This design was run with a modified .lib file in place of the original IHP SG13G2 PDK's. Gate delays, capacitances and power were changed (see the excerpt below), so these are not the results of the original IHP SG13G2. The PDK's .lef, .gds and wire RC files are unchanged.

===== src/rtl/mem_port_arbiter_pkg.sv =====
// mem_arb_pkg: shared state encoding, port ids and counter limit for the memory port arbiter.
package mem_arb_pkg;
  typedef enum logic [1:0] {IDLE = 2'd0, ISSUE = 2'd1, RDWAIT = 2'd2} state_t;
  localparam logic PORT_AXI = 1'b0;
  localparam logic PORT_MIPS = 1'b1;
  localparam logic [31:0] CNT_SAT = 32'hFFFF_FFFF;
endpackage


===== src/rtl/mem_port_arbiter_if.sv =====
// mem_port_arbiter_if: AXI-side, MIPS-side and memory-side signals of the shared memory port.
interface mem_port_arbiter_if #(
  parameter int ADDR_WIDTH = 13
) ();
  logic                  a_req;
  logic                  a_we;
  logic [ADDR_WIDTH-3:0] a_addr;
  logic [31:0]           a_wdata;
  logic                  a_gnt;
  logic                  a_rvalid;
  logic [31:0]           a_rdata;
  logic                  m_req;
  logic                  m_we;
  logic [ADDR_WIDTH-3:0] m_addr;
  logic [31:0]           m_wdata;
  logic                  m_gnt;
  logic                  m_rvalid;
  logic [31:0]           m_rdata;
  logic [ADDR_WIDTH-3:0] mem_addr;
  logic [31:0]           mem_wdata;
  logic                  mem_we;
  logic                  mem_re;
  logic [31:0]           mem_rdata;
  modport slave (
    input  a_req, a_we, a_addr, a_wdata, m_req, m_we, m_addr, m_wdata, mem_rdata,
    output a_gnt, a_rvalid, a_rdata, m_gnt, m_rvalid, m_rdata,
           mem_addr, mem_wdata, mem_we, mem_re
  );
  modport master (
    output a_req, a_we, a_addr, a_wdata, m_req, m_we, m_addr, m_wdata, mem_rdata,
    input  a_gnt, a_rvalid, a_rdata, m_gnt, m_rvalid, m_rdata,
           mem_addr, mem_wdata, mem_we, mem_re
  );
endinterface


===== src/rtl/mem_port_arbiter_rr_arb2.sv =====
// rr_arb2: two-way round-robin picker; bit 0 is the AXI port, bit 1 the MIPS port.
module rr_arb2 (
  input  logic [1:0] req,
  input  logic       last,
  output logic       win,
  output logic       any
);
  assign any = |req;
  assign win = &req ? ~last : req[1];
endmodule


===== src/rtl/mem_port_arbiter.sv =====
// mem_port_arbiter: serialises AXI and MIPS accesses onto one memory port with round-robin
// fairness, masks MIPS while mips_rst is high and counts contention cycles.
module mem_port_arbiter
  import mem_arb_pkg::*;
#(
  parameter int ADDR_WIDTH = 13
) (
  input  logic              S_AXI_ACLK,
  input  logic              S_AXI_ARESETN,
  input  logic              mips_rst,
  mem_port_arbiter_if.slave bus,
  output logic [31:0]       conflict_cnt
);
  localparam int AW = ADDR_WIDTH - 2;
  state_t state, next;
  logic a_eff, m_eff, win, any, go, last, id, we, a_rv, m_rv, sel_we;
  logic [AW-1:0] sel_addr;
  logic [31:0] sel_wdata, a_hold, m_hold;
  assign a_eff = bus.a_req;
  assign m_eff = bus.m_req & ~mips_rst;
  rr_arb2 u_rr (.req({m_eff, a_eff}), .last(last), .win(win), .any(any));
  assign sel_we    = win ? bus.m_we    : bus.a_we;
  assign sel_addr  = win ? bus.m_addr  : bus.a_addr;
  assign sel_wdata = win ? bus.m_wdata : bus.a_wdata;
  always_comb begin
    go   = 1'b0;
    next = state;
    go   = (state == IDLE) & any;
    next = state == IDLE ? (any ? ISSUE : IDLE) : (state == ISSUE && !we) ? RDWAIT : IDLE;
  end
  // Read data is only present on mem_rdata during RDWAIT, so it is passed through that cycle
  // and captured for holding afterwards.
  assign bus.a_rvalid = a_rv;
  assign bus.m_rvalid = m_rv;
  assign bus.a_rdata  = a_rv ? bus.mem_rdata : a_hold;
  assign bus.m_rdata  = m_rv ? bus.mem_rdata : m_hold;
  always_ff @(posedge S_AXI_ACLK or negedge S_AXI_ARESETN) begin
    if (!S_AXI_ARESETN) begin
      state         <= IDLE;
      last          <= PORT_MIPS;
      id            <= PORT_AXI;
      we            <= 1'b0;
      bus.a_gnt     <= 1'b0;
      bus.m_gnt     <= 1'b0;
      bus.mem_we    <= 1'b0;
      bus.mem_re    <= 1'b0;
      bus.mem_addr  <= '0;
      bus.mem_wdata <= '0;
      a_rv          <= 1'b0;
      m_rv          <= 1'b0;
      a_hold        <= '0;
      m_hold        <= '0;
      conflict_cnt  <= '0;
    end else begin
      state         <= next;
      if (go) begin
        last <= win;
        id   <= win;
        we   <= sel_we;
      end
      bus.a_gnt     <= go & (win == PORT_AXI);
      bus.m_gnt     <= go & (win == PORT_MIPS);
      bus.mem_we    <= go & sel_we;
      bus.mem_re    <= go & ~sel_we;
      bus.mem_addr  <= go ? sel_addr : '0;
      bus.mem_wdata <= go ? sel_wdata : '0;
      a_rv          <= (state == ISSUE) & ~we & (id == PORT_AXI);
      m_rv          <= (state == ISSUE) & ~we & (id == PORT_MIPS);
      if (a_rv) a_hold <= bus.mem_rdata;
      if (m_rv) m_hold <= bus.mem_rdata;
      if (a_eff && m_eff && conflict_cnt != CNT_SAT) conflict_cnt <= conflict_cnt + 32'd1;
    end
  end
endmodule

===== src/flat_wrapper.sv =====
// flat-port wrapper written by rule: the top's interface ports become plain ports
module mem_port_arbiter_flat import mem_arb_pkg::*;
#(
  parameter int ADDR_WIDTH = 13
)
  (S_AXI_ACLK, S_AXI_ARESETN, mips_rst, conflict_cnt, bus_a_req, bus_a_we, bus_a_addr, bus_a_wdata, bus_m_req, bus_m_we, bus_m_addr, bus_m_wdata, bus_mem_rdata, bus_a_gnt, bus_a_rvalid, bus_a_rdata, bus_m_gnt, bus_m_rvalid, bus_m_rdata, bus_mem_addr, bus_mem_wdata, bus_mem_we, bus_mem_re);
  mem_port_arbiter_if #(.ADDR_WIDTH(ADDR_WIDTH)) bus_i ();
  input  logic S_AXI_ACLK;
  input  logic S_AXI_ARESETN;
  input  logic mips_rst;
  output logic [31:0] conflict_cnt;
  input wire logic [$bits(bus_i.a_req)-1:0] bus_a_req;
  input wire logic [$bits(bus_i.a_we)-1:0] bus_a_we;
  input wire logic [$bits(bus_i.a_addr)-1:0] bus_a_addr;
  input wire logic [$bits(bus_i.a_wdata)-1:0] bus_a_wdata;
  input wire logic [$bits(bus_i.m_req)-1:0] bus_m_req;
  input wire logic [$bits(bus_i.m_we)-1:0] bus_m_we;
  input wire logic [$bits(bus_i.m_addr)-1:0] bus_m_addr;
  input wire logic [$bits(bus_i.m_wdata)-1:0] bus_m_wdata;
  input wire logic [$bits(bus_i.mem_rdata)-1:0] bus_mem_rdata;
  output wire logic [$bits(bus_i.a_gnt)-1:0] bus_a_gnt;
  output wire logic [$bits(bus_i.a_rvalid)-1:0] bus_a_rvalid;
  output wire logic [$bits(bus_i.a_rdata)-1:0] bus_a_rdata;
  output wire logic [$bits(bus_i.m_gnt)-1:0] bus_m_gnt;
  output wire logic [$bits(bus_i.m_rvalid)-1:0] bus_m_rvalid;
  output wire logic [$bits(bus_i.m_rdata)-1:0] bus_m_rdata;
  output wire logic [$bits(bus_i.mem_addr)-1:0] bus_mem_addr;
  output wire logic [$bits(bus_i.mem_wdata)-1:0] bus_mem_wdata;
  output wire logic [$bits(bus_i.mem_we)-1:0] bus_mem_we;
  output wire logic [$bits(bus_i.mem_re)-1:0] bus_mem_re;
  assign bus_i.a_req = bus_a_req;
  assign bus_i.a_we = bus_a_we;
  assign bus_i.a_addr = bus_a_addr;
  assign bus_i.a_wdata = bus_a_wdata;
  assign bus_i.m_req = bus_m_req;
  assign bus_i.m_we = bus_m_we;
  assign bus_i.m_addr = bus_m_addr;
  assign bus_i.m_wdata = bus_m_wdata;
  assign bus_i.mem_rdata = bus_mem_rdata;
  assign bus_a_gnt = bus_i.a_gnt;
  assign bus_a_rvalid = bus_i.a_rvalid;
  assign bus_a_rdata = bus_i.a_rdata;
  assign bus_m_gnt = bus_i.m_gnt;
  assign bus_m_rvalid = bus_i.m_rvalid;
  assign bus_m_rdata = bus_i.m_rdata;
  assign bus_mem_addr = bus_i.mem_addr;
  assign bus_mem_wdata = bus_i.mem_wdata;
  assign bus_mem_we = bus_i.mem_we;
  assign bus_mem_re = bus_i.mem_re;
  mem_port_arbiter #(.ADDR_WIDTH(ADDR_WIDTH)) u_core (.S_AXI_ACLK(S_AXI_ACLK), .S_AXI_ARESETN(S_AXI_ARESETN), .mips_rst(mips_rst), .bus(bus_i), .conflict_cnt(conflict_cnt));
endmodule

===== config.mk =====
export PLATFORM = ihp-sg13g2
export DESIGN_NAME = mem_port_arbiter_flat
export DESIGN_NICKNAME = d
export VERILOG_FILES = /design/src/rtl/mem_port_arbiter_pkg.sv /design/src/rtl/mem_port_arbiter_if.sv /design/src/rtl/mem_port_arbiter_rr_arb2.sv /design/src/rtl/mem_port_arbiter.sv /design/src/flat_wrapper.sv
export SDC_FILE = /design/constraint.sdc
export NUM_CORES = 1
export LEC_CHECK = 0
export ABC_AREA = 1
export BUFFER_PORTS_ARGS = -buffer_cell sg13g2_buf_2
export CAP_MARGIN = 5
export CORE_MARGIN = 22
export CORE_UTILIZATION = 50
export CTS_CLUSTER_DIAMETER = 60
export DETAILED_ROUTE_END_ITERATION = 10
export LIB_FILES = /design/modified/sg13g2_stdcell_typ_1p20V_25C.lib
export PLACE_DENSITY = 0.9
export SLEW_MARGIN = 25
export SYNTH_ARGS = -nofsm -noshare
export SYNTH_HDL_FRONTEND = slang
export SYNTH_SLANG_ARGS = --single-unit

===== constraint.sdc =====
create_clock -name S_AXI_ACLK -period 2.25 [get_ports S_AXI_ACLK]
set_input_delay 0 -clock S_AXI_ACLK [delete_from_list [all_inputs] [get_ports S_AXI_ACLK]]
set_output_delay 0 -clock S_AXI_ACLK [all_outputs]
set_load 0.1 [all_outputs]

===== ihp-sg13g2_excerpts/config.mk =====
# From ihp-sg13g2/config.mk (excerpt)
# The design's config.mk overrides what is set with ?=.
export DONT_USE_CELLS += \
sg13g2_lgcp_1 \
sg13g2_sighold \
sg13g2_slgcp_1 \
sg13g2_dfrbp_2
export IO_PLACER_V ?= Metal2
export IO_PLACER_H ?= Metal3
export MIN_ROUTING_LAYER    ?= Metal2
export MAX_ROUTING_LAYER    ?= Metal5

===== ihp-sg13g2_excerpts/tech.lef =====
# From ihp-sg13g2/lef/sg13g2_tech.lef (excerpt)
LAYER Metal2
  TYPE ROUTING ;
  DIRECTION VERTICAL ;
  PITCH 0.48 ;
  WIDTH 0.20 ;
END Metal2
LAYER Metal3
  TYPE ROUTING ;
  DIRECTION HORIZONTAL ;
  PITCH 0.42 ;
  WIDTH 0.20 ;
END Metal3
LAYER Metal4
  TYPE ROUTING ;
  DIRECTION VERTICAL ;
  PITCH 0.48 ;
  WIDTH 0.20 ;
END Metal4
LAYER Metal5
  TYPE ROUTING ;
  DIRECTION HORIZONTAL ;
  PITCH 0.42 ;
  WIDTH 0.20 ;
END Metal5
# From ihp-sg13g2/lef/sg13g2_stdcell.lef (excerpt)
SITE CoreSite
  CLASS CORE ;
  SIZE 0.48 BY 3.78 ;
END CoreSite

===== ihp-sg13g2_excerpts/setRC.tcl =====
# From ihp-sg13g2/setRC.tcl (excerpt)
# Resistance in kohm and capacitance in pF, per um of wire. Final timing uses extracted values instead.
set_layer_rc -layer Metal2 -resistance 2.53519E-03 -capacitance 1.69121E-04
set_layer_rc -layer Metal3 -resistance 1.54329E-03 -capacitance 1.82832E-04
set_layer_rc -layer Metal4 -resistance 6.31424E-04 -capacitance 1.66454E-04
set_layer_rc -layer Metal5 -resistance 6.84051E-04 -capacitance 8.57431E-05
set_wire_rc -signal -resistance 2.07259E-03 -capacitance 1.73072E-04
set_wire_rc -clock -resistance 2.48603E-03 -capacitance 1.44812E-04

===== ihp-sg13g2_excerpts/modified/cells.lib =====
/* modified .lib: these are not the original PDK's values */
/* An excerpt, not the whole library; the values are the modified ones that the flow read. It holds,
   for a selection of cell families, the type with the most total area after synthesis of the first
   run. It also covers part of the worst setup path after synthesis of the first run. Delay tables
   are given for some arcs of that path, cut to the rows and columns near its slews and loads. The
   other tables are samples, cut to their first index points. Everything else is left out. */
/* /design/modified/sg13g2_stdcell_typ_1p20V_25C.lib (modified) */
library (sg13g2_stdcell_typ_1p20V_25C) {
  delay_model : table_lookup;
  capacitive_load_unit (1,pf);
  leakage_power_unit : "1pW";
  time_unit : "1ns";
  voltage_unit : "1V";
  nom_voltage : 1.2;
  power_lut_template (POWER_7x7ds1) {
    variable_1 : input_transition_time;
    variable_2 : total_output_net_capacitance;
  }
  lu_table_template (TIMING_DELAY_7x7ds1) {
    variable_1 : input_net_transition;
    variable_2 : total_output_net_capacitance;
  }
  power_lut_template (passive_POWER_7x1ds1) {
    variable_1 : input_transition_time;
  }
  cell (sg13g2_a21oi_1) {
    area : 9.072;
    cell_leakage_power : 60.6728;
    pin (Y) {
      direction : "output";
      function : "!((A1*A2)+B1)";
      timing () {
        related_pin : "A1";
        timing_sense : negative_unate;
        timing_type : combinational;
        cell_rise (TIMING_DELAY_7x7ds1) {
          index_1 ("0.0186, 0.0966, 0.174");
          index_2 ("0.001, 0.0234, 0.039");
          values ( \
            "0.0609833, 0.232314, 0.349357", \
            "0.0944421, 0.274511, 0.392105", \
            "0.112758, 0.309988, 0.429078" \
          );
        }
      }
      internal_power () {
        related_pin : "B1";
        rise_power (POWER_7x7ds1) {
          index_1 ("0.0186, 0.0966, 0.174");
          index_2 ("0.001, 0.0234, 0.039");
          values ( \
            "0.00244731, 0.00293559, 0.00289055", \
            "0.00238244, 0.00266401, 0.00271643", \
            "0.00255049, 0.00258047, 0.00264541" \
          );
        }
      }
    }
    pin (A1) {
      direction : "input";
      capacitance : 0.00301392;
    }
    pin (A2) {
      direction : "input";
      capacitance : 0.00304949;
    }
    pin (B1) {
      direction : "input";
      capacitance : 0.00287829;
    }
  }
  cell (sg13g2_and2_1) {
    area : 9.072;
    cell_leakage_power : 71.5572;
    pin (X) {
      direction : "output";
      function : "(A*B)";
      timing () {
        related_pin : "A";
        timing_sense : positive_unate;
        timing_type : combinational;
        cell_rise (TIMING_DELAY_7x7ds1) {
          index_1 ("0.0186, 0.0966, 0.174");
          index_2 ("0.001, 0.0234, 0.039");
          values ( \
            "0.053701, 0.109416, 0.144816", \
            "0.0797746, 0.136278, 0.171616", \
            "0.0968849, 0.154058, 0.189579" \
          );
        }
      }
    }
    pin (A) {
      direction : "input";
      capacitance : 0.00241543;
    }
    pin (B) {
      direction : "input";
      capacitance : 0.00240931;
    }
  }
  cell (sg13g2_buf_1) {
    area : 7.2576;
    cell_leakage_power : 102.595;
    pin (X) {
      direction : "output";
      function : "A";
    }
    pin (A) {
      direction : "input";
      capacitance : 0.00194652;
    }
  }
  cell (sg13g2_buf_8) {
    area : 23.5872;
    pin (X) {
      direction : "output";
      function : "A";
      timing () {
        related_pin : "A";
        timing_sense : positive_unate;
        timing_type : combinational;
        cell_rise (TIMING_DELAY_7x7ds1) {
          index_1 ("0.0186, 0.0966");
          index_2 ("0.001, 0.1872");
          values ( \
            "0.0586639, 0.135147", \
            "0.0983624, 0.17608" \
          );
        }
      }
    }
    pin (A) {
      direction : "input";
      capacitance : 0.00736657;
    }
  }
  cell (sg13g2_dfrbpq_1) {
    area : 48.9888;
    cell_leakage_power : 367.572;
    pin (Q) {
      direction : "output";
      function : "IQ";
      timing () {
        related_pin : "CLK";
        timing_sense : non_unate;
        timing_type : rising_edge;
        cell_rise (TIMING_DELAY_7x7ds1) {
          index_1 ("0.0186, 0.0966");
          index_2 ("0.0648, 0.108, 0.18");
          values ( \
            "0.289598, 0.392404, 0.563696", \
            "0.322196, 0.42507, 0.596471" \
          );
        }
      }
    }
    pin (CLK) {
      direction : "input";
      capacitance : 0.00296356;
      internal_power () {
        rise_power (passive_POWER_7x1ds1) {
          index_1 ("0.0186, 0.0966");
          values ( \
            "0.00983165, 0.00948784" \
          );
        }
      }
    }
    pin (D) {
      direction : "input";
      capacitance : 0.00151899;
    }
    pin (RESET_B) {
      direction : "input";
      capacitance : 0.00544273;
    }
    ff (IQ,IQN) {
      clear : "RESET_B'";
      clocked_on : "CLK";
      next_state : "D";
    }
  }
  cell (sg13g2_inv_1) {
    area : 5.4432;
    cell_leakage_power : 57.3329;
    pin (Y) {
      direction : "output";
      function : "!(A)";
      timing () {
        related_pin : "A";
        timing_sense : negative_unate;
        timing_type : combinational;
        cell_rise (TIMING_DELAY_7x7ds1) {
          index_1 ("0.0186, 0.0966");
          index_2 ("0.001, 0.0234, 0.039");
          values ( \
            "0.0267341, 0.110366, 0.166578", \
            "0.0517834, 0.165593, 0.224045" \
          );
        }
      }
    }
    pin (A) {
      direction : "input";
      capacitance : 0.00338359;
    }
  }
  cell (sg13g2_nand2_1) {
    area : 7.2576;
    cell_leakage_power : 47.9349;
    pin (Y) {
      direction : "output";
      function : "!(A*B)";
    }
    pin (A) {
      direction : "input";
      capacitance : 0.00369399;
    }
    pin (B) {
      direction : "input";
      capacitance : 0.00381199;
    }
  }
  cell (sg13g2_nand2_2) {
    area : 10.8864;
    pin (Y) {
      direction : "output";
      function : "!(A*B)";
      timing () {
        related_pin : "A";
        timing_sense : negative_unate;
        timing_type : combinational;
        cell_fall (TIMING_DELAY_7x7ds1) {
          index_1 ("0.0186, 0.0966, 0.174, 0.3294, 0.6408");
          index_2 ("0.001, 0.0468");
          values ( \
            "0.0299797, 0.138766", \
            "0.0525573, 0.183476", \
            "0.0652962, 0.22231", \
            "0.0824423, 0.28341", \
            "0.107288, 0.374469" \
          );
        }
      }
    }
    pin (A) {
      direction : "input";
      capacitance : 0.00715727;
    }
    pin (B) {
      direction : "input";
      capacitance : 0.00731281;
    }
  }
  cell (sg13g2_nand3_1) {
    area : 9.072;
    pin (Y) {
      direction : "output";
      function : "!(A*B*C)";
      timing () {
        related_pin : "A";
        timing_sense : negative_unate;
        timing_type : combinational;
        cell_fall (TIMING_DELAY_7x7ds1) {
          index_1 ("0.0966, 0.174");
          index_2 ("0.001, 0.0234");
          values ( \
            "0.0749742, 0.234447", \
            "0.0924839, 0.272515" \
          );
        }
      }
    }
    pin (A) {
      direction : "input";
      capacitance : 0.00368611;
    }
    pin (B) {
      direction : "input";
      capacitance : 0.00385215;
    }
    pin (C) {
      direction : "input";
      capacitance : 0.00381334;
    }
  }
  cell (sg13g2_nor2_1) {
    area : 7.2576;
    cell_leakage_power : 54.7295;
    pin (Y) {
      direction : "output";
      function : "!(A+B)";
      internal_power () {
        related_pin : "B";
        rise_power (POWER_7x7ds1) {
          index_1 ("0.0186, 0.0966");
          index_2 ("0.001, 0.0234, 0.039");
          values ( \
            "0.00281261, 0.00333868, 0.00334184", \
            "0.00270757, 0.00301975, 0.00306447" \
          );
        }
      }
    }
    pin (A) {
      direction : "input";
      capacitance : 0.00304068;
    }
    pin (B) {
      direction : "input";
      capacitance : 0.00291906;
    }
  }
  cell (sg13g2_nor3_2) {
    area : 16.3296;
    pin (Y) {
      direction : "output";
      function : "!(A+B+C)";
      timing () {
        related_pin : "C";
        timing_sense : negative_unate;
        timing_type : combinational;
        cell_rise (TIMING_DELAY_7x7ds1) {
          index_1 ("0.0186, 0.0966, 0.174");
          index_2 ("0.001, 0.0468");
          values ( \
            "0.0462979, 0.253526", \
            "0.0695274, 0.282839", \
            "0.0837911, 0.313448" \
          );
        }
      }
    }
    pin (A) {
      direction : "input";
      capacitance : 0.00575969;
    }
    pin (B) {
      direction : "input";
      capacitance : 0.0057518;
    }
    pin (C) {
      direction : "input";
      capacitance : 0.00557185;
    }
  }
  cell (sg13g2_nor4_2) {
    area : 21.7728;
    pin (Y) {
      direction : "output";
      function : "!(A+B+C+D)";
      timing () {
        related_pin : "D";
        timing_sense : negative_unate;
        timing_type : combinational;
        cell_rise (TIMING_DELAY_7x7ds1) {
          index_1 ("0.0186, 0.0966, 0.174, 0.3294");
          index_2 ("0.001, 0.0468");
          values ( \
            "0.0622659, 0.339914", \
            "0.0865372, 0.365531", \
            "0.10441, 0.392836", \
            "0.129409, 0.45039" \
          );
        }
      }
    }
    pin (A) {
      direction : "input";
      capacitance : 0.00575888;
    }
    pin (B) {
      direction : "input";
      capacitance : 0.00571716;
    }
    pin (C) {
      direction : "input";
      capacitance : 0.00567206;
    }
    pin (D) {
      direction : "input";
      capacitance : 0.00553397;
    }
  }
  cell (sg13g2_o21ai_1) {
    area : 9.072;
    cell_leakage_power : 124.107;
    pin (Y) {
      direction : "output";
      function : "!((A1+A2)*B1)";
      timing () {
        related_pin : "A1";
        timing_sense : negative_unate;
        timing_type : combinational;
        cell_rise (TIMING_DELAY_7x7ds1) {
          index_1 ("0.0186, 0.0966");
          index_2 ("0.001, 0.0234, 0.039");
          values ( \
            "0.0942465, 0.315314, 0.466687", \
            "0.134441, 0.361005, 0.512778" \
          );
        }
      }
    }
    pin (A1) {
      direction : "input";
      capacitance : 0.00448416;
    }
    pin (A2) {
      direction : "input";
      capacitance : 0.004443;
    }
    pin (B1) {
      direction : "input";
      capacitance : 0.00426881;
    }
  }
  cell (sg13g2_xnor2_1) {
    area : 14.5152;
    cell_leakage_power : 163.604;
    pin (Y) {
      direction : "output";
      function : "!(A^B)";
      timing () {
        related_pin : "A";
        timing_sense : non_unate;
        timing_type : combinational;
        cell_rise (TIMING_DELAY_7x7ds1) {
          index_1 ("0.0186, 0.0966, 0.174");
          index_2 ("0.001, 0.0234");
          values ( \
            "0.0446048, 0.15286", \
            "0.067189, 0.179238", \
            "0.0812187, 0.202021" \
          );
        }
      }
    }
    pin (A) {
      direction : "input";
      capacitance : 0.00522826;
    }
    pin (B) {
      direction : "input";
      capacitance : 0.00473213;
    }
  }
}

Results with the modified .lib:
=== Word level (Yosys, flattened, before mapping) ===
Cells that the tools add are included.

* Flip-flop bits (word level): 150
* Input port bits: 125
* Output and inout port bits: 145
* Word-level logic and storage cells: 51

* Add/subtract/negate cells: 1
* Equality and inequality tests: 2
* Multiplexer cells: 11
* Bitwise logic cells: 15
* Reductions and logical operators: 7

{| class="wikitable"
|+ Operators with widths
! cell !! count
|-
| $mux 32 || 4
|-
| $add 32x1->32 const B || 1
|-
| $ne 32x32->1 const B || 1
|-
| $mux 11 || 2
|-
| $and 1x1->1 || 9
|-
| $not 1->1 || 6
|-
| $mux 2 || 2
|-
| $logic_and 1x1->1 || 3
|-
| $mux 1 || 3
|-
| $eq 2x1->1 const B || 1
|-
| $logic_not 2->1 || 1
|-
| $reduce_and 2->1 || 1
|-
| $reduce_or 2->1 || 1
|-
| $logic_not 1->1 || 1
|}

=== Longest topological paths before layout ===
Gate-level depths: netlist of the first run.

* Depth in word-level cells: 7
* Depth in mapped cells: 14
* Depth with buffers taken out: 14

=== Hierarchy ===
Synthesis of the first run repeated with hierarchy kept, for this count alone.

* Cell total of the unflattened synthesis: 669
* Area total of the unflattened synthesis: 11497.9 µm²

{| class="wikitable"
|+ By module, submodules not included
! module !! times used !! cells each !! area each (µm²) !! sequential area each (µm²)
|-
| mem_port_arbiter || 1 || 665 || 11459.8 || 7348.3
|-
| rr_arb2 || 1 || 4 || 38.1 || 0.0
|}

=== Worst setup path before layout of the first run ===
Ideal clock, no wire load.

* Kind: reg-to-reg
* Start point: reg u_core.conflict_cnt[0]
* End point: reg u_core.conflict_cnt[17]
* Library setup time: 0.102 ns
* Arrival: 1.972 ns
* Required time: 2.148 ns
* Path slack: 0.176 ns
* Cell stages (with the launch flop): 14
* Path buffers: 1
* Period minus slack after synthesis: 2.074 ns
* Cells stage by stage: dfrbpq_1 nand2_2 nor3_2 nand3_1 nor3_2 nand3_1 nor3_2 nand3_1 nor4_2 nand3_1 nand2_2 buf_8 nand2_2 nand2_2

* Word-level cells in the longest chain between the ends: 2
* Elaborated cells on any way between the ends: 3
* Classes of those cells: add/sub (1); eq/ne (1); reduce/logical (1)

{| class="wikitable"
|+ Ends and longest elaborated chain
! element !! line !! source
|-
| start, declared || mem_port_arbiter.sv:12 || <nowiki>output logic [31:0] conflict_cnt</nowiki>
|-
| start signal, assigned || mem_port_arbiter.sv:71 || <nowiki>if (a_eff && m_eff && conflict_cnt != CNT_SAT) conflict_cnt <= conflict_cnt + 32'd1;</nowiki>
|-
| parallel branches: the longest is 2 deep, another holds $add 32x1->32 || -- ||
|}

Several ways; the timed one is not identified.
A chain may end at the register's enable or synchronous reset.

=== Final worst setup path of the first run ===
* Start point: in bus_a_req
* End point: reg, netlist name u_core.bus.mem_wdata[29]

* Word-level cells in the longest chain between the ends: 4
* Elaborated cells on any way between the ends: 6
* Classes of those cells: mux (3); bitwise (1); reduce/logical (2)

{| class="wikitable"
|+ Ends and longest elaborated chain
! element !! line !! source
|-
| start, declared || flat_wrapper.sv:12 || <nowiki>input wire logic [$bits(bus_i.a_req)-1:0] bus_a_req;</nowiki>
|-
| $reduce_and 2->1 || mem_port_arbiter_rr_arb2.sv:9 || <nowiki>assign win = &req ? ~last : req[1];</nowiki>
|-
| $mux 1 || mem_port_arbiter_rr_arb2.sv:9 ||
|-
| $mux 32 || mem_port_arbiter.sv:24 || <nowiki>assign sel_wdata = win ? bus.m_wdata : bus.a_wdata;</nowiki>
|-
| $mux 32 (*) || mem_port_arbiter.sv:66 || <nowiki>bus.mem_wdata <= go ? sel_wdata : '0;</nowiki>
|}

Mark *: on every way between the ends. The rest lies on a longest branch, timed or not.

=== Use of the excerpt's cells after synthesis of the first run ===
{| class="wikitable"
|+ Instances and area
! library cell !! count !! total area (µm²)
|-
| dfrbpq_1 || 150 || 7348.3
|-
| nor2_1 || 87 || 631.4
|-
| a21oi_1 || 69 || 626.0
|-
| inv_1 || 107 || 582.4
|-
| nand2_1 || 78 || 566.1
|-
| o21ai_1 || 44 || 399.2
|-
| xnor2_1 || 24 || 348.4
|-
| nand2_2 || 16 || 174.2
|-
| buf_1 || 23 || 166.9
|-
| nor3_2 || 8 || 130.6
|-
| nand3_1 || 8 || 72.6
|-
| and2_1 || 6 || 54.4
|-
| buf_8 || 1 || 23.6
|-
| nor4_2 || 1 || 21.8
|-
| types not in the excerpt (9) || 31 || 333.8
|-
| total || 653 || 11479.7
|}

=== Slew, load and delay along the worst setup path after synthesis of the first run ===
Ideal clock, no wire load.

* Kind: reg-to-reg
* Clock arrival at the launching flip-flop: 0.0000 ns

{| class="wikitable"
|+ Arc by arc
! library cell !! arc !! edges !! input transition (ns) !! fanout !! load (pF) !! arc delay (ns)
|-
| dfrbpq_1 || CLK -> Q || rise -> rise || 0.0000 || 4 || 0.1166 || 0.4052
|-
| nand2_2 || A -> Y || rise -> fall || 0.4102 || 3 || 0.0130 || 0.1458
|-
| nor3_2 || C -> Y || fall -> rise || 0.1163 || 3 || 0.0114 || 0.1227
|-
| nand3_1 || A -> Y || rise -> fall || 0.1198 || 2 || 0.0087 || 0.1373
|-
| nor3_2 || C -> Y || fall -> rise || 0.1541 || 3 || 0.0101 || 0.1250
|-
| nand3_1 || A -> Y || rise -> fall || 0.1174 || 1 || 0.0054 || 0.1121
|-
| nor3_2 || C -> Y || fall -> rise || 0.1258 || 2 || 0.0077 || 0.1070
|-
| nand3_1 || A -> Y || rise -> fall || 0.0996 || 2 || 0.0108 || 0.1454
|-
| nor4_2 || D -> Y || fall -> rise || 0.1709 || 2 || 0.0075 || 0.1444
|-
| nand3_1 || A -> Y || rise -> fall || 0.1416 || 4 || 0.0174 || 0.2104
|-
| nand2_2 || A -> Y || fall -> rise || 0.1903 || 4 || 0.0187 || 0.1029
|-
| buf_8 || A -> X || rise -> rise || 0.0839 || 10 || 0.0667 || 0.1192
|-
| nand2_2 || A -> Y || rise -> fall || 0.0508 || 1 || 0.0070 || 0.0549
|-
| nand2_2 || A -> Y || fall -> rise || 0.0843 || 1 || 0.0015 || 0.0400
|}

* Arrival: 1.9724 ns
* Required time: 2.1479 ns
* Path slack: 0.1756 ns

Results with the modified .lib:
==> results list, run 1 <==
- Worst Tran Pin Value: 0.3104 ns
- CTS tree: done
- The longest clock path from root to sink contains 3 buffers.
- In this run the critical register-to-register path is captured at u_core.conflict_cnt[21].
- Maximum number of pins on one net before global-route repair: 17
* Number of max-fanout violations in the final report: 1
- Buffers placed on the I/O ports in this run total 269.
- Kind of end point of the critical path: flop
- Counting the fill cells in the layout gives 720.
* DR WL Metal4: 2682 um
* Unrepaired setup endpoints after global routing: false
- Nature of the critical path startpoint: input port
* Net count reported at finish: 1268
- The count of pins over their slew limit came to 0.
* # rows: 39
* N_diodes: 0
- Worst min path class: input port to flop
* Synthesis-to-finish area growth: 56.20%
- Worst setup slack after layout: 0.1561 ns
* DRC Markers: 0
- Pwr per Cell Area: 812.6 nW/um^2
- At the worst endpoint, the required time is 2.51 ns.
- Clock-pin slew was measured on the worst setup and hold paths at 0.03 ns.
* Number of hold-slack violations in the final timing report: 0
- Post-Syn Nets: 778
- Setup slack, reg-to-reg: 0.17 ns
- Area share of the largest cell type after synthesis: 64.01%
- Post-detail-place hpwl: 22440 um
- The critical path is of the input port to flop type.
- Data arrives at the worst endpoint at 2.35 ns.
* Vertical extent of the die: 195.5 um
* Worst ir drop on vdd: 0.01245 V
- Post-detailed-routing wire length: 39160 um
- For hold timing, the worst endpoint is u_core.bus.m_gnt.
- Number of global-route vias before repair: 6788
- Number of buffers added by the clock tree synthesis step: 49
- Starting Density: 51.50%
- Residual overflow from global routing: 0
- The die covers 38230 sq um.
- The clock reaches the later pin of the worst-skew pair after 0.37 ns.
- The final reports fail on fanout limit.
* Status: complete, but fails checks
- For this block, wires on Metal2 add up to 20330 um.
- The first routing iteration left 528 violations.
- The worst pin sits at a relative slew slack of 87.62%.
* Post-synth design cell area: 11480 sq um
- Average instance area after synthesis: 17.58 sq um
- In this run, synthesis produced a sequential element count of 150.
- Total of max-cap violations: 0
- Of the cells placed in the final design, the portion with a size suffix greater than 1 is 32.58%.
- Ratio of final minimum period to clock period: 93.06%
- In this run the static leakage power is 375.5 nW.
- The first global-routing pass estimated 56530 um of wire.
- Library cell with the largest summed area after synthesis: sg13g2_dfrbpq_1
- In the synthesized netlist, the number of instances is 653.
- Clock tree synthesis selected as its root buffer the cell sg13g2_buf_8.
- In the routed layout, each cell is associated on average with a via count of 5.920.
* Peak clock frequency supported by timing: 477.6 MHz
- Count of vias placed by the detailed router: 6814
- The most critical setup path has its startpoint at bus_a_req.
- The worst register-to-register path begins at u_core.conflict_cnt[0].
- Standard cell core area: 22290 sq um
* Final ANT Viol Nets: 0
- First-pass DRT Iterations: 5
- Hold path start: bus_m_req
* Final-report setup violation count: 0
- During I/O placement, the number of pins put on the boundary was 270.
- Number of clock sinks seen by CTS: 150
- Setup total negative slack on the finished layout was measured at 0 ns.
* Proportion of synthesized chip area in sequential cells: 64.01%
- From left edge to right edge, the die measures 195.5 um.
- In this run the number of H-tree levels came out at 5.
* Number of distinct library cells after synthesis: 23
- Measured in cells, the most critical reg-to-reg path has a length of 14.
- Shortest clock period the worst path allows after layout: 2.094 ns
* Average routed wire per standard cell: 34.02 um
* Worst-case clock skew: 0.007548 ns
- Routed wire length on Metal3: 16120 um
- Final weighted congestion in routability-driven placement: 0.6580
* Crit-path max FO: 8
- At the placement stage, the worst setup path has a slack of 0.1907 ns.
- Tap Count: 0
- Top cells by area, synth: sg13g2_dfrbpq_1 64%, sg13g2_nor2_1 5.5%, sg13g2_a21oi_1 5.5%, sg13g2_inv_1 5.1%, sg13g2_nand2_1 4.9%
* Instance count along the most critical hold path: 4
* Number of antenna violations at the first check in global routing: 0
- Number of warnings reported in the yosys synthesis log: 1
- Global routing used 13.44% of the available tracks across all layers.
[registers in the layout, indices dropped and copies added, names as in the netlist, 2 cells and up]
| signal | cells |
|---|---|
| u_core.a_hold | 32 |
| u_core.state | 2 |
| u_core.bus.mem_wdata | 32 |
| u_core.m_hold | 32 |
| u_core.conflict_cnt | 32 |
| u_core.bus.mem_addr | 11 |
[worst max path at each step]
stage / end / cells after the start
after detailed placement: u_core.conflict_cnt[3] / 14
after global placement: u_core.conflict_cnt[1] / 14
after floorplan: u_core.conflict_cnt[17] / 13
after CTS: u_core.conflict_cnt[3] / 14
final: u_core.bus.mem_wdata[29] / 11
after global routing: u_core.conflict_cnt[5] / 14
[synthesized netlist by cell type (all sizes together)]
library cell  instances
and3                  1
nand2                94
buf                  26
nor2                 96
nand3                 8
nor4                  1
nor2b                 6
inv                 108
a21o                  2
a21oi                69
xnor2                24
nor3                 13
and2                  6
dfrbpq              150
o21ai                44
nand2b                2
xor2                  3
[worst max-delay path, cell delays in order]
cell                  delay, ns
sg13g2_dlygate4sd3_1       0.39
sg13g2_buf_2               0.11
sg13g2_inv_1               0.05
sg13g2_o21ai_1             0.28
sg13g2_inv_1               0.17
sg13g2_nor2_2              0.14
sg13g2_buf_2               0.19
sg13g2_buf_1               0.21
sg13g2_nand2_1             0.14
sg13g2_o21ai_1             0.18
sg13g2_dlygate4sd3_1       0.49
[through the flow]
stage               hold WS, ns  power, mW  cell area [sq um]  cells  utilization, %
floorplan               0.08343      8.444              11480    653               -
global placement         0.1659      9.723              14190    963           63.68
detailed placement       0.1676      9.809              14190    963           63.68
CTS                     0.03888      14.33              17880   1147           80.24
global route             0.1044      14.95              17930   1151           80.45
finish                   0.1105      14.57              17930   1151           80.45
[power by group]
part | switching [mW] | internal [mW] | total [mW]
logic | 4.49 | 1.54 | 6.03
clock network | 0.977 | 3.15 | 4.12
registers | 0.222 | 4.19 | 4.41
[cells in the final DEF (no fill, tap or decap)]
| cell type | netlist | routed |
|---|---|---|
| sg13g2_buf_2 | 0 | 277 |
| sg13g2_dfrbpq_1 | 150 | 150 |
| sg13g2_dlygate4sd3_1 | 0 | 125 |
| sg13g2_inv_1 | 107 | 105 |
| sg13g2_nor2_1 | 87 | 86 |
| sg13g2_nand2_1 | 78 | 78 |
| sg13g2_a21oi_1 | 69 | 69 |
| sg13g2_buf_1 | 23 | 63 |
| sg13g2_o21ai_1 | 44 | 44 |
| sg13g2_buf_8 | 1 | 33 |
| sg13g2_xnor2_1 | 24 | 24 |
| sg13g2_nand2_2 | 16 | 16 |
| sg13g2_buf_16 | 0 | 16 |
| sg13g2_nor2_2 | 9 | 10 |
| sg13g2_buf_4 | 2 | 10 |
| sg13g2_nor3_2 | 8 | 8 |
| sg13g2_nand3_1 | 8 | 8 |
| sg13g2_and2_1 | 6 | 6 |
| sg13g2_nor3_1 | 5 | 5 |
| sg13g2_nor2b_1 | 6 | 5 |
| sg13g2_inv_2 | 1 | 3 |
| sg13g2_xor2_1 | 3 | 3 |
| sg13g2_nand2b_1 | 2 | 2 |
| sg13g2_a21o_1 | 2 | 2 |
| sg13g2_nor2b_2 | 0 | 1 |
| sg13g2_and3_1 | 1 | 1 |
| sg13g2_nor4_2 | 1 | 1 |
[layer usage]
layer | track usage, % | vias to the layer above | share of wire, %
Metal5 | 0 | - | 0.072
Metal4 | 1.328 | 4 | 6.8
Metal3 | 19.14 | 381 | 41
Metal2 | 35.32 | 3300 | 52
Metal1 | - | 3129 | -
[repair_timing]
| item | in CTS | in global routing |
|---|---|---|
| setup buffers | 0 | 4 |
| hold endpoints to repair | 112 | 0 |
| endpoints found under the setup margin | 0 | 46 |
| gates resized for setup | 0 | 7 |
| hold buffers | 125 | 0 |
[area by class of cell]
type	count	area, sq um	area share [%]
clock buffers	59	1649	9.198
inverters	108	593.3	3.309
multi-input cells	369	3329	18.57
repair buffers	465	5011	27.95
flip-flops and latches	150	7348	40.98
[cells by family after synthesis]
group,after synthesis,share of synthesized area (%)
compound gates,115,9.151
xor+xnor,27,3.414
buf+inv,134,7.049
flops,150,64.01
simple gates,227,16.37
Power figures use the tool's default switching activity.
==> run 2, diff against run 1 <==
- CORE_ASPECT_RATIO: default -> 1.75
- CORE_MARGIN: 22 -> default
Results with the modified .lib:
==> results list, run 2 (same netlist as run 1, synthesis figures left out) <==
- Crit path arrival time: 2.38 ns (was 2.35 ns)
- # rows: 52 (was 39)
* Leakage power of the design: 385.6 nW (was 375.5 nW)
- Source-to-sink clock delay at the later pin of the worst-skew pair: 0.36 ns (was 0.37 ns)
* Leading cell type in the layout, fill and taps excluded: sg13g2_buf_2 (unchanged)
- Synthesis-to-finish area growth: 55.87% (was 56.20%)
* Number of buffers added by the clock tree synthesis step: 49 (unchanged)
- The chip height is 235.4 um (was 195.5 um).
- Starting Density: 51.12% (was 51.50%)
- Status: complete, but fails checks (unchanged).
- Final core occ: 79.69% (was 80.45%)
- Maximum number of pins on one net before global-route repair: 17 (unchanged)
* Final ANT Viol Nets: 0 (unchanged)
- Final slew viol count: 0 (unchanged)
* Port Buffer Count: 269 (unchanged)
* Final-layout setup total negative slack: 0 ns (unchanged)
* Number of max-fanout violations in the final report: 1 (unchanged)
- The top-level I/O count is 270 (unchanged).
- Average routed wire per standard cell: 33.95 um (was 34.02 um)
- The worst IR drop on VDD was 0.01191 V (was 0.01245 V).
- The initial antenna violation count came to 0 (unchanged).
- The via-per-instance ratio came to 6.136 (was 5.920).
- Pwr per Cell Area: 813.9 nW/um^2 (was 812.6 nW/um^2)
- Drt first-iter violations: 780 (was 528)
- Ratio of final minimum period to clock period: 94.54% (was 93.06%)
- CTS clock-pin slew for the worst setup and hold paths: 0.03 ns (about the same)
- The total number of tap cells was 0 (unchanged).
- The core box area came to 22460 sq um (was 22290 sq um).
* GR Util All Layers: 14.84% (was 13.44%)
- Post-detailed-routing wire length: 38970 um (was 39160 um)
* CTS tree: done (unchanged)
* Required time of the worst setup path: 2.51 ns (about the same)
* Leading cell types in the layout, fill and taps excluded: 275 x sg13g2_buf_2, 150 x sg13g2_dfrbpq_1, 124 x sg13g2_dlygate4sd3_1, 105 x sg13g2_inv_1, 86 x sg13g2_nor2_1 (was 277 x sg13g2_buf_2, 150 x sg13g2_dfrbpq_1, 125 x sg13g2_dlygate4sd3_1, 105 x sg13g2_inv_1, 86 x sg13g2_nor2_1)
* Routed wire length on Metal3: 14320 um (was 16120 um)
- The highest net fanout along the worst path is 7 (was 8).
- Peak clock frequency supported by timing: 470.1 MHz (was 477.6 MHz)
- The HPWL after detailed placement was 21970 um (was 22440 um).
- Violations in the final reports: fanout limit (unchanged).
- The die outline width came to 149.5 um (was 195.5 um).
* Total of max-cap violations: 0 (unchanged)
* WL Metal2: 20090 um (was 20330 um)
* Number of global-route vias before repair: 6727 (was 6788)
- # H-tree levels: 5 (unchanged)
* N_diodes: 0 (unchanged)
* DR WL Metal4: 4514 um (was 2682 um)
- The top routing layer in use was Metal5 (unchanged).
- The number of nets in the final layout was 1265 (was 1268).
* First-pass GRT wire length: 56210 um (was 56530 um)
* Count of vias placed by the detailed router: 7044 (was 6814)
- The total power is 14.56 mW (was 14.57 mW).
* Worst min path class: input port to flop (unchanged)
* Residual overflow from global routing: 0 (unchanged)
- Library cell used as clock root buffer: sg13g2_buf_8 (unchanged)
* Overall die area: 35210 sq um (was 38230 sq um)
- First-pass DRT Iterations: 5 (unchanged)
* Shortest clock period the worst path allows after layout: 2.127 ns (was 2.094 ns)
- The routability congestion estimate was 0.6505 (was 0.6580).
- The transition at the pin with the smallest max-transition slack came to 0.3139 ns (was 0.3104 ns).
- Number of clock sinks seen by CTS: 150 (unchanged)
- The fraction of final layout cells sized beyond drive strength 1 is 32.40% (was 32.58%).
* Number of hold-slack violations in the final timing report: 0 (unchanged)
- The kind of launch point of the worst setup path is a flop (was input port).
- Buffer levels on the longest clock path: 3 (unchanged)
- The relative slew slack was 87.48% (was 87.62%).
- The worst hold slack across all endpoints came to 0.08603 ns (was 0.1105 ns).
- DRC Markers: 0 (unchanged)
* Critical path type: flop to flop (was input port to flop)
* Kind of end point of the critical path: flop (unchanged)
- Final-report setup violation count: 0 (unchanged)
- Worst-case clock skew: 0.007923 ns (was 0.007548 ns)
run 2: final timing paths:
| path | start | end | slack, ns | cells after the start |
|---|---|---|---|---|
| max | u_core.conflict_cnt[0] | u_core.conflict_cnt[20] | 0.12 | 14 |
| min | mips_rst | u_core.bus.m_gnt | 0.09 | 4 |
| max reg2reg | u_core.conflict_cnt[0] | u_core.conflict_cnt[20] | 0.12 | 14 |
| min reg2reg | u_core.id | u_core.bus.m_rvalid | 0.24 | 1 |
| max in group asynchronous | S_AXI_ARESETN | u_core.a_hold[27] | 1.07 | 5 |
| min in group asynchronous | S_AXI_ARESETN | u_core.conflict_cnt[16] | 0.30 | 2 |
run 2: final cells by class:
type	count	area [sq um]
sequential	150	7348
timing repair buffer	462	4977
fill	708	4561
multi-input combinational	369	3326
clock buffer	59	1649
inverter	108	593.3
run 2: per-stage QoR:
stage	cell area, sq um	std cells	setup WS, ns
after detailed placement	14190	962	0.1543
after global routing	17890	1148	-0.06555
after CTS	17860	1145	0.09407
after global placement	14190	962	0.2821
final	17890	1148	0.1229
after floorplan	11480	653	0.1756
run 2: worst max-delay path, cell delays in order, from the launching register on:
cell and delay, ns:
sg13g2_dfrbpq_1 0.20, sg13g2_nand2_2 0.09, sg13g2_nor3_2 0.15, sg13g2_nand3_1 0.16, sg13g2_nor3_2 0.13, sg13g2_nand3_1 0.12, sg13g2_nor3_2 0.11, sg13g2_nand3_1 0.16
sg13g2_buf_1 0.12, sg13g2_nor4_2 0.13, sg13g2_nand3_1 0.21, sg13g2_nand2_2 0.17, sg13g2_buf_1 0.18, sg13g2_nand2_2 0.08, sg13g2_nand2_2 0.03
run 2: what timing repair did:
item / CTS / global route
endpoints found under the setup margin: 0 / 23
setup buffers: 0 / 3
hold endpoints to repair: 112 / 0
gates resized for setup: 0 / 4
hold buffers: 124 / 0
run 2: layer usage:
layer	global-route usage [%]	vias up
Metal3	18.86	541
Metal5	0	-
Metal1	-	3123
Metal2	39.94	3366
Metal4	3.034	14
run 2: where the power goes:
part,switching (mW),internal (mW)
Combinational,4.48,1.54
Sequential,0.235,4.19
Clock,0.973,3.15
Total,5.69,8.87
